File: src/rtl/vga_pixel_scheduler.sv
// rtl/vga_pixel_scheduler.sv - round-robin pixel write-port scheduler with optional frame clear
// The full-frame clear engine is compiled in only when VGA_SCHED_CLEAR_EN is defined.
module vga_pixel_scheduler #(
  parameter int COLOR_DEPTH = 9,
  parameter int nX          = 10,
  parameter int nY          = 9,
  parameter int COLS        = 640,
  parameter int ROWS        = 480
) (
  input  logic                   clock,
  input  logic                   resetn,
  input  logic                   req0,
  input  logic                   req1,
  input  logic [nX-1:0]          x0,
  input  logic [nX-1:0]          x1,
  input  logic [nY-1:0]          y0,
  input  logic [nY-1:0]          y1,
  input  logic [COLOR_DEPTH-1:0] color0,
  input  logic [COLOR_DEPTH-1:0] color1,
  output logic                   ack0,
  output logic                   ack1,
  input  logic                   clear_start,
  input  logic [COLOR_DEPTH-1:0] clear_color,
  output logic                   clear_busy,
  output logic                   clear_done,
  output logic [nX-1:0]          x,
  output logic [nY-1:0]          y,
  output logic [COLOR_DEPTH-1:0] color,
  output logic                   write
);

  typedef enum logic {IDLE, CLEAR} state_t;

  // One extra bit so COLS == 2**nX still compares correctly.
  localparam logic [nX:0]   COLS_L = (nX+1)'(COLS);
  localparam logic [nY:0]   ROWS_L = (nY+1)'(ROWS);
  localparam logic [nX-1:0] X_LAST = nX'(COLS-1);
  localparam logic [nY-1:0] Y_LAST = nY'(ROWS-1);

  state_t                   state, state_d;
  logic                     last_grant, last_grant_d;
  logic                     ack0_d, ack1_d, write_d, busy_d, done_d;
  logic [nX-1:0]            x_d;
  logic [nY-1:0]            y_d;
  logic [COLOR_DEPTH-1:0]   color_d;
  logic                     elig0, elig1, in_range0, in_range1;

  // A requester still seeing its ack is masked so a held req is not written twice.
  assign elig0     = req0 && !ack0;
  assign elig1     = req1 && !ack1;
  assign in_range0 = ({1'b0, x0} < COLS_L) && ({1'b0, y0} < ROWS_L);
  assign in_range1 = ({1'b0, x1} < COLS_L) && ({1'b0, y1} < ROWS_L);

`ifndef VGA_SCHED_CLEAR_EN
  logic unused_clear;
  assign unused_clear = ^{clear_start, clear_color};
`endif

  always_ff @(posedge clock or negedge resetn) begin
    if (!resetn) state <= IDLE;
    else         state <= state_d;
  end

  always_comb begin
    state_d      = state;
    last_grant_d = last_grant;
    ack0_d       = 1'b0;
    ack1_d       = 1'b0;
    write_d      = 1'b0;
    busy_d       = 1'b0;
    done_d       = 1'b0;
    x_d          = x;
    y_d          = y;
    color_d      = color;
    case (state)
      IDLE: begin
`ifdef VGA_SCHED_CLEAR_EN
        if (clear_start) begin
          state_d = CLEAR;
          write_d = 1'b1;
          busy_d  = 1'b1;
          x_d     = '0;
          y_d     = '0;
          color_d = clear_color;
        end else
`endif
        if (elig0 && (!elig1 || last_grant)) begin
          ack0_d       = 1'b1;
          last_grant_d = 1'b0;
          x_d          = x0;
          y_d          = y0;
          color_d      = color0;
          write_d      = in_range0;
        end else if (elig1) begin
          ack1_d       = 1'b1;
          last_grant_d = 1'b1;
          x_d          = x1;
          y_d          = y1;
          color_d      = color1;
          write_d      = in_range1;
        end
      end
`ifdef VGA_SCHED_CLEAR_EN
      // The x/y output registers double as the sweep position; color holds the fill.
      CLEAR: begin
        if (x == X_LAST && y == Y_LAST) begin
          state_d = IDLE;
          done_d  = 1'b1;
        end else begin
          write_d = 1'b1;
          busy_d  = 1'b1;
          if (x == X_LAST) begin
            x_d = '0;
            y_d = y + nY'(1);
          end else begin
            x_d = x + nX'(1);
          end
        end
      end
`endif
      default: state_d = IDLE;
    endcase
  end

  always_ff @(posedge clock or negedge resetn) begin
    if (!resetn) begin
      last_grant <= 1'b1;
      ack0       <= 1'b0;
      ack1       <= 1'b0;
      write      <= 1'b0;
      clear_busy <= 1'b0;
      clear_done <= 1'b0;
      x          <= '0;
      y          <= '0;
      color      <= '0;
    end else begin
      last_grant <= last_grant_d;
      ack0       <= ack0_d;
      ack1       <= ack1_d;
      write      <= write_d;
      clear_busy <= busy_d;
      clear_done <= done_d;
      x          <= x_d;
      y          <= y_d;
      color      <= color_d;
    end
  end

endmodule

File: config.mk
export PLATFORM = ihp-sg13g2
export DESIGN_NAME = vga_pixel_scheduler
export DESIGN_NICKNAME = d
export VERILOG_FILES = /design/src/rtl/vga_pixel_scheduler.sv
export SDC_FILE = /design/constraint.sdc
export NUM_CORES = 1
export LEC_CHECK = 0
export ABC_AREA = 1
export BUFFER_PORTS_ARGS = -buffer_cell sg13g2_buf_2
export CAP_MARGIN = 20
export CORE_MARGIN = 20
export CORE_UTILIZATION = 34
export DETAILED_ROUTE_END_ITERATION = 10
export GPL_TIMING_DRIVEN = 0
export PLACE_DENSITY_LB_ADDON = 0.15
export RECOVER_POWER = 50
export SETUP_SLACK_MARGIN = 0.15
export SYNTH_ARGS = -nofsm -noshare
export SYNTH_HDL_FRONTEND = slang
export SYNTH_SLANG_ARGS = --single-unit
File: constraint.sdc
create_clock -name clock -period 1.22 [get_ports clock]
set_clock_uncertainty 0.15 [all_clocks]
set_input_delay 0.305 -clock clock [delete_from_list [all_inputs] [get_ports clock]]
set_output_delay 0.305 -clock clock [all_outputs]
set_load 0.1 [all_outputs]
Yosys cells after proc, flatten, opt, wreduce, memory -nomap -nowiden
Index checks and enable logic that the tools add are counted.

operators by class
  magnitude comparators = 4
  muxes and demuxes = 13
  reductions and logical operators = 10

operator list
  operator                number
  $mux W9                 4
  $lt A10 B10 Y1 const B  2
  $mux W10                2
  $lt A9 B9 Y1 const B    2
  $mux W1                 7
  $logic_and A1 B1 Y1     5
  $logic_not A1 Y1        3
  $reduce_bool A2 Y1      1
  $logic_or A1 B1 Y1      1

storage, ports and cells
  register bits = 32
  bits of input ports = 70
  output and inout port bits = 33
  logic and storage cells = 34

Longest topological paths before layout
Gate-level depths: netlist (run 1).

  word-level depth = 6
  depth in mapped cells = 9
  mapped depth without buffers = 7

Worst setup path after synthesis (run 1)
Ideal clock, no wire load.

  path type = register to register
  start point = register ack1
  end point = register color[0]
  library setup time = 0.118 ns
  arrival = 0.979 ns
  data required time = 0.952 ns
  path slack = -0.027 ns
  cell stages (with the launch flop) = 8
  buffers on the path = 2
  clock period less this slack = 1.247 ns
  cell sequence = dfrbpq_1 inv_2 nand2_2 buf_4 buf_4 nand3_1 nor2b_1 nand2_1

on the way
  longest elaborated chain between the ends = 6
  elaborated cells between the ends (all ways) = 7
  those cells by class = 1 x mux; 6 x reduce/logical

RTL lines
  element                                        RTL line  source
  from (decl)                                    21        output logic ack1,
  from (signal assigned)                         139       ack1 <= ack1_d;
  $logic_not A1 Y1 *                             50        assign elig1 = req1 && !ack1;
  $logic_and A1 B1 Y1 *                          50
  $logic_not A1 Y1                               87        if (elig0 && (!elig1 || last_grant)) begin
  $logic_or A1 B1 Y1                             87
  $logic_and A1 B1 Y1                            87
  $mux W9 or $reduce_bool A2 Y1 (tied branches)  --
  to (signal assigned)                           145       color <= color_d;
  to (decl)                                      28        output logic [COLOR_DEPTH-1:0] color,

Mark *: on every way between the ends. The rest lies on a longest branch, timed or not.
A chain may end at the register's enable or synchronous reset.

Worst setup path after layout (run 1)
  start point = register ack0
  end point = output ack0

RTL lines
  element                 RTL line  source
  from (decl)             20        output logic ack0,
  from (signal assigned)  138       ack0 <= ack0_d;

No word-level cell between the ends.

==> results.md, run 1 <==
* Clk sink count at 32
* Fin nets at 411
* Largest net degree at the start of global routing at 9
* Drt total wl at 9130 um
* RSZ-0062 raised after global routing: yes
* Reg clk slew, reported paths at 40 ps
* WS Path Type: flip-flop to output pin
* Setup Viol. Count Final at 0
* CTS buffer count at 9
* Die area at 19,600 um2
* Pre-CTS setup slack at -311 ps
* Filler cells at 535
* DRC at 0
* Critical Path RT at 760 ps
* Total power at 4.13 mW
* HPWL after DPL at 7060 um
* Fin cells at 345
* Crit. End Element: output pin
* Critical path's slowest cell: buf_2
* CP max FO at 2
* Synth Instances at 214
* Final Hold Vio Count at 0
* Fmax at 904 MHz
* Critical path launch point type: flip-flop
* Mapped Area at 3390 um2
* WP data arrival at 650 ps
* Status: complete, no violations
* Initial DRC count at 47
* Global-route wire length before repair at 13,300 um
* Crit-path max cell delay at 230 ps
* Fraction of final layout cells sized beyond drive strength 1 at 51.3%
* Cell Count Post-Placement at 324
* Max-fanout violation count at 0
* I/O pin count at 103
* Rows at 25
* Largest delay contributor family on the critical path: buffers and inverters
* Cell Area, Placed at 4370 um2
* Clock period minus worst slack at 1110 ps
* Post-DRT Antenna Nets at 0
* Via count at 1,751
* Worst VDD drop at 8340 uV
* TritonCTS clock tree: built
* PnR worst setup slack at 114 ps
* Cell leakage power at 303 nW
* Design Area, Final at 5360 um2
* DIE WIDTH at 140 um
* Die Ht at 140 um
* Initial cell density of the core at 36.2%
* Initial DRT Pass Iterations at 4
* Worst Hold Class: primary input to flip-flop
* FF+latch area at 1570 um2
* PwrDens at 770 nW/um2
* Area of the multi-input gates at 1520 um2
* I/O Buffers at 90
* # diodes at 0
* Root Driver: buf_4
* Initial antenna violation count at 0
* Grt ovf at 0
* Vias in the first global route at 1,914
* Synth cell types at 18
* P&R area growth vs syn at 57.8%
* Routed vias/inst at 5.08
* Skew-Pair Late Insertion Delay at 220 ps
* Routed wire length per instance at 26.5 um
* Yosys reg bits at 32
* Maximum root-to-sink buffer count at 2
* Hold_ws at 98.5 ps
* Seq/Total Area, Yosys at 46.2%
* Slew HR at 90.3%
* GR Util All Layers at 6.41%
* Tap Count at 0
* Routability Congestion at 0.526
* Max_cap viols at 0
* Fin crit share at 90.6%
* YS warnings at 1
* Buf/Inv on CP at 1
* Htree depth at 3
* Tightest Pin Transition at 244 ps
* Max Slew Vio Count at 0
* Avg Cell Area, Syn at 15.9 um2
* CP cell instances: buf_2
* Core Area at 9390 um2
## metal layers
layer	part of all wire (%)	routed length, um	global-route usage, %
Metal2	58	5250	16.7
Metal3	41	3730	9.70
Metal4	1.6	144	0.143
Metal5	0	0	0
## logic make-up (layout without fill, tap and decap cells)
logic type / Yosys count / count (layout) / synth area share [%]
other cells: 1 / 2 / 0.214
simple gates: 156 / 156 / 42.5
buf+inv: 22 / 152 / 10.1
compound gates: 3 / 3 / 0.962
flops: 32 / 32 / 46.2
## power breakdown
| part | switching [mW] | internal, mW |
|---|---|---|
| Sequential | 0.0858 | 1.67 |
| Clock | 0.277 | 0.325 |
| Combinational | 1.03 | 0.729 |
| Total | 1.40 | 2.73 |
## tightest hold or removal path: cells and delay by family
| family | cells | cell delay, ps |
|---|---|---|
| buffers and inverters | 1 | 60 |
| AND/OR/NAND/NOR | 2 | 80 |
## final timing paths
path	start	endpoint	slack (ps)	cells after the start
min	y1[1]	y[1]	100	3
max	ack0	ack0	110	1
min in group asynchronous	resetn	color[8]	500	3
max reg2reg	ack1	x[9]	150	8
min reg2reg	last_grant	last_grant	180	2
max in group asynchronous	resetn	color[7]	370	3
## synthesized netlist by cell type
library cell / count / share of area (%)
nand3_1: 51 / 14
nor2_1: 3 / 0.64
tielo: 1 / 0.21
nand2_2: 3 / 0.96
or2_1: 1 / 0.27
buf_1: 5 / 1.1
o21ai_1: 1 / 0.27
a21oi_1: 1 / 0.27
dfrbpq_1: 32 / 46
inv_1: 2 / 0.32
nor2b_1: 30 / 8.0
buf_8: 5 / 3.5
buf_16: 2 / 2.7
buf_4: 4 / 1.7
a21oi_2: 1 / 0.43
nand2_1: 40 / 8.6
inv_2: 4 / 0.86
nor2b_2: 28 / 10
## placed cells by master, fill, tap and decap left out, drive strengths merged
cell type,netlist,layout
buf,16,146
nor2b,58,58
nand3,51,51
nand2,43,43
dfrbpq,32,32
inv,6,6
nor2,3,3
a21oi,2,2
tielo,1,2
or2,1,1
o21ai,1,1
## area by class of cell
cell class	instances	area share [%]
multi-input cells	159	28.4
flip-flops and latches	32	29.3
tie cells	2	0.271
inverters	6	0.745
repair buffers	115	30.5
clock buffers	15	3.25
plain buffers	16	7.59
## registers in the layout, indices dropped and copies added (netlist names)
register / cells
last_grant: 1
x: 10
ack0: 1
color: 9
write: 1
y: 9
ack1: 1
## timing repair
| action | 4_1_cts | 5_1_grt |
|---|---|---|
| endpoints found under the setup margin | 58 | 56 |
| setup buffers | 1 | 5 |
| hold buffers | 0 | 0 |
| endpoints found under the hold margin | 0 | 0 |
| pin swaps | 2 | 5 |
| resized for setup | 66 | 62 |
## through the flow
step	util [%]	setup TNS, ps
floorplan	-	0
global placement	45.1	0
detailed placement	46.5	-6570
CTS	52.6	0
global route	57.0	0
finish	57.0	0
Power figures use the tool's default switching activity.
==> inputs of run 2 (changes only) <==
- BUFFER_PORTS_ARGS: -buffer_cell sg13g2_buf_2 -> -buffer_cell sg13g2_buf_4
- CORE_MARGIN: 20 -> 24
- CTS_BUF_LIST: not set -> sg13g2_buf_16
==> results.md, run 2 (same netlist as run 1, synthesis figures left out) <==
* Post-DRT Antenna Nets at 0
* Critical Path RT at 1110 ps
* Worst Hold Class: primary input to flip-flop
* Max-fanout violation count at 0
* Routability Congestion at 0.519
* Gate power share at 33.6%
* Sum Neg Setup Slack at 0 ps
* CP max FO at 8
* Drt total wl at 9600 um
* DIE WIDTH at 148 um
* Metal4 routed WL at 50 um
* Largest Register: x
* Top Layer Used: Metal5
* CTS buffer count at 9
* Rows at 25
* Tap Count at 0
* Vias in the first global route at 1,908
* Part of the power in the clock network at 30.6%
* Initial DRT Pass Iterations at 4
* TritonCTS clock tree: built
* Via count at 1,698
* Design Area, Final at 5600 um2
* Maximum root-to-sink buffer count at 2
* Critical path's slowest cell: a21oi_1
* Initial antenna violation count at 0
* Cell leakage power at 295 nW
* Initial cell density of the core at 36.0%
* Max Slew Vio Count at 0
* Slew HR at 90.3%
* Filler cells at 523
* CP cell instances: buf_4 -> nand2_2 -> buf_8 -> buf_16 -> a21oi_1 -> buf_8 -> nand2_1 -> nand2_2
* Clk sink count at 32
* I/O pin count at 103
* Most common cell after layout, fill and taps aside: buf_4
* Die Ht at 148 um
* Status: complete, no violations
* WL Metal2 at 5590 um
* Max reg flops at 10
* Routed vias/inst at 4.91
* Routed wire length per instance at 27.8 um
* Pre-CTS setup slack at -329 ps
* Fmax at 921 MHz
* Max_cap viols at 0
* Critical path launch point type: primary input
* Int Pwr at 3.36 mW
* Global-route wire length before repair at 14,300 um
* Root Driver: buf_16
* Reg clk slew, reported paths at 20 ps
* GR Util All Layers at 6.23%
* Setup Viol. Count Final at 0
* Metal3 wire length at 3960 um
* Final Hold Vio Count at 0
* Sequential power share at 35.8%
* Fraction of final layout cells sized beyond drive strength 1 at 50.6%
* WP data arrival at 980 ps
* P&R area growth vs syn at 65.0%
* Hold Buf Count CTS at 0
* Cell Area, Placed at 4860 um2
* Sw Ratio at 30.8%
* Tightest Pin Transition at 244 ps
* Core Area at 9430 um2
* WS Path Type: primary input to flip-flop
* Total power at 4.86 mW
* Skew-Pair Late Insertion Delay at 160 ps
* Crit-path max cell delay at 140 ps
* Crit. End Element: flip-flop
* DRC at 0
* Leading cell types in the layout, fill and taps excluded: buf_4, nand3_1, nor2b_2, nand2_1, dfrbpq_1
* Largest delay contributor family on the critical path: buffers and inverters
* # diodes at 0
* I/O Buffers at 90
* Cell Count Post-Placement at 324
* Grt ovf at 0
* Initial DRC count at 66
* Regs by FF count: x: 10 flops, color: 9 flops, y: 9 flops
* Largest net degree at the start of global routing at 9
* Fin cells at 346
* Fin crit share at 89.0%
* PnR worst setup slack at 134 ps
* Fin nets at 412
* Final Util at 59.4%
* Worst VDD drop at 10,700 uV
* Hold_ws at 166 ps
* Buf/Inv on CP at 4
* Die area at 21,900 um2
* RSZ-0062 raised after global routing: yes
* Clock period minus worst slack at 1090 ps
* PwrDens at 867 nW/um2
* Htree depth at 3
* HPWL after DPL at 7600 um
* Total net switching power at 1.50 mW
## run 2: changes by cell type in the layout (fill, tap and decap cells not counted), moves of 4 or more
cell / change
buf_16: +4
buf_8: -12
inv_1: +6
buf_4: +50
buf_2: -46
## run 2: area by class of cell
type	instances	area (um2)	area share, %
Timing Repair Buffer	116	1660	29.6
Sequential cell	32	1570	28.0
Multi-Input combinational cell	159	1530	27.2
Clock buffer	9	408	7.29
Buffer	16	352	6.28
Inverter	6	39.9	0.712
Clock inverter	6	32.7	0.583
Tie cell	2	14.5	0.259
## run 2: worst paths after layout
| kind | slack (ps) | cells after the start | to | from |
|---|---|---|---|---|
| worst max-delay path | 130 | 8 | y[8] | req1 |
| worst min-delay path | 170 | 3 | y[0] | y1[0] |
| worst max register to register | 140 | 8 | y[8] | ack1 |
| worst min register to register | 170 | 2 | last_grant | last_grant |
| max in group asynchronous | 150 | 3 | y[5] | resetn |
| min in group asynchronous | 460 | 2 | color[7] | resetn |
## run 2: per-layer routing
layer | vias up | track usage (%)
Metal5 | - | 0
Metal3 | 20 | 9.11
Metal1 | 971 | -
Metal4 | 4 | 0
Metal2 | 703 | 16.7
## run 2: worst reg2reg max path, stage delays in order, from the launching register on
cell	delay [ps]
dfrbpq_2	180
inv_2	30
nand2_2	70
buf_8	90
buf_16	80
a21oi_1	140
buf_8	130
nand2_1	60
nand2_2	40
## run 2: power by group through the flow
stage	clock network, mW	logic, mW	registers (mW)
2_1_floorplan	0	0.391	2.42
3_3_place_gp	0	1.53	1.75
4_1_cts	1.51	1.63	1.75
6_report	1.49	1.63	1.74
3_5_place_dp	0	1.56	1.76
5_1_grt	1.57	1.72	1.76
## run 2: repair_timing
action,CTS,global route
setup buffers,1,6
setup endpoints to repair,27,26
pin swaps,2,8
gates resized for setup,36,25
==> inputs of run 3 (changes only) <==
- ABC_AREA: 1 -> not set
- CTS_BUF_LIST: sg13g2_buf_16 -> sg13g2_buf_8
- PLACE_DENSITY: not set -> 0.58
- PLACE_DENSITY_LB_ADDON: 0.15 -> not set
==> results.md, run 3 <==
* Cell leakage power at 320 nW
* PnR worst setup slack at 120 ps
* CTS buffer count at 9
* Max_cap viols at 0
* Routability Congestion at 0.513
* PwrDens at 819 nW/um2
* CP max FO at 8
* Final Util at 58.1%
* Routed vias/inst at 5.75
* Vias in the first global route at 2,285
* WS Path Type: primary input to asynchronous set/reset pin
* Setup Viol. Count Final at 0
* Tap Count at 0
* Most common cell after layout, fill and taps aside: nand3_1
* Die Ht at 151 um
* WL Metal2 at 6090 um
* YS warnings at 1
* Fin nets at 429
* Drt total wl at 11,300 um
* RSZ-0062 raised after global routing: yes
* Worst Hold Class: flip-flop to flip-flop
* Ys flop type: dfrbpq_1
* TritonCTS clock tree: built
* Reg clk slew, reported paths at 30 ps
* Initial DRT Pass Iterations at 4
* Post-DRT Antenna Nets at 0
* Seq/Total Area, Yosys at 43.3%
* Die area at 22,900 um2
* Top cells by area, synth: dfrbpq_1, nand3_1, a21o_1
* Maximum root-to-sink buffer count at 2
* Via count at 2,089
* Tightest Pin Transition at 257 ps
* Avg Cell Area, Syn at 16.6 um2
* Clock period minus worst slack at 1100 ps
* Global-route wire length before repair at 16,200 um
* Final Hold Vio Count at 0
* Root Driver: buf_8
* Worst VDD drop at 8710 uV
* HPWL after DPL at 8780 um
* Synth cell types at 18
* Rows at 26
* Initial antenna violation count at 0
* Initial DRC count at 126
* Slew HR at 89.8%
* I/O Buffers at 90
* Crit path from: resetn
* P&R area growth vs syn at 62.0%
* RR Startpoint: ack0
* Dominant cell type by area after synthesis: dfrbpq_1
* Largest net degree at the start of global routing at 9
* Skew-Pair Late Insertion Delay at 170 ps
* Core Area at 10,100 um2
* Fin crit share at 90.2%
* Yosys reg bits at 32
* Metal3 wire length at 5080 um
* Crit. End Element: asynchronous set/reset pin
* Critical path launch point type: primary input
* Critical Path RT at 1090 ps
* Metal4 routed WL at 117 um
* Top-area cell type share of the netlist area at 43.3%
* Fmax at 909 MHz
* WP data arrival at 970 ps
* Largest Register: x
* Max-fanout violation count at 0
* Routed wire length per instance at 31.1 um
* # diodes at 0
* Clk sink count at 32
* Leading cell types in the layout, fill and taps excluded: nand3_1, buf_4, buf_2, a21o_1
* GR Util All Layers at 6.68%
* Max reg flops at 10
* Pre-CTS setup slack at -398 ps
* Total power at 4.80 mW
* Synth Instances at 218
* Status: complete, no violations
* Hold Crit Start: y[2]
* Initial cell density of the core at 35.9%
* Htree depth at 3
* DRC at 0
* Most frequent cells after synthesis: nand3_1, dfrbpq_1, a21o_1, nand3b_1, buf_2
* Fraction of final layout cells sized beyond drive strength 1 at 41.9%
* Max Slew Vio Count at 0
* Mapped Area at 3620 um2
* DIE WIDTH at 151 um
* Regs by FF count: x: 10 flops, color: 9 flops, y: 9 flops
* I/O pin count at 103
* Grt ovf at 0
* Count leader, synth: nand3_1
==> run 3: cell count changes in the layout (fill, tap and decap cells not counted), sizes merged <==
cell / before / now
nand3: 51 / 84
a21o: 0 / 30
nand2: 43 / 1
o21ai: 1 / 3
or2: 1 / 0
inv: 12 / 8
nor2b: 58 / 1
nand3b: 0 / 29
nand4: 0 / 3
nor2: 3 / 1
a21oi: 2 / 0
and2: 0 / 1
nand2b: 0 / 2
buf: 140 / 165
==> run 3: where the power goes <==
| group | internal [mW] | switching (mW) | total (mW) |
|---|---|---|---|
| Sequential | 1.74 | 0.0819 | 1.82 |
| Clock | 0.555 | 0.327 | 0.883 |
| Combinational | 0.790 | 1.31 | 2.10 |
| Total | 3.09 | 1.71 | 4.80 |
==> run 3: kinds of logic (layout without fill, tap and decap cells) <==
logic type      after synthesis  after routing  synth area share, %
buf+inv                      30            174                 11.6
other cells                   1              2                0.201
compound gates               33             33                 11.3
flops                        32             32                 43.3
simple gates                122            122                 33.6
==> run 3: metal layers <==
metal | up-vias | GRT usage [%] | part of all wire [%]
Metal5 | - | 0 | 0
Metal3 | 17 | 10.9 | 45
Metal2 | 977 | 16.0 | 54
Metal1 | 1095 | - | -
Metal4 | 0 | 0.369 | 1.0
==> run 3: final timing paths <==
check,endpoint,slack (ps),cells past startpoint
worst max register to register,color[0],180,7
worst max-delay path,x[1],120,4
worst min register to register,y[2],150,2
min in group asynchronous,x[3],410,2
worst min-delay path,y[2],150,2
max in group clock,write,150,8
==> run 3: what timing repair did <==
| action | 4_1_cts | 5_1_grt |
|---|---|---|
| setup endpoints to repair | 37 | 27 |
| resized for setup | 50 | 29 |
| hold buffers | 0 | 0 |
| cloned | 0 | 0 |
| setup buffers | 0 | 10 |
| pin swaps | 7 | 8 |
==> run 3: layout make-up <==
| class | instances | area [um2] |
|---|---|---|
| fill | 576 | 4230 |
| timing repair buffer | 129 | 1880 |
| multi-input combinational | 155 | 1630 |
| sequential | 32 | 1570 |
| buffer | 28 | 515 |
| clock buffer | 9 | 212 |
| clock inverter | 6 | 32.7 |
| tie | 2 | 14.5 |
| inverter | 2 | 10.9 |
==> run 3: critical path: stages <==
cell           delay, ps
dlygate4sd2_1        160
buf_1                130
buf_2                180
buf_2                190
==> run 3: metrics by stage <==
| stage | std cells | hold slack (ps) | TNS (ps) | instance area (um2) |
|---|---|---|---|---|
| 5_1_grt | 363 | 166 | 0 | 5860 |
| 3_5_place_dp | 338 | 153 | -8180 | 5150 |
| 6_report | 363 | 153 | 0 | 5860 |
| 3_3_place_gp | 309 | 148 | 0 | 4940 |
| 4_1_cts | 353 | 161 | 0 | 5690 |
| 2_1_floorplan | 219 | 162 | 0 | 3640 |
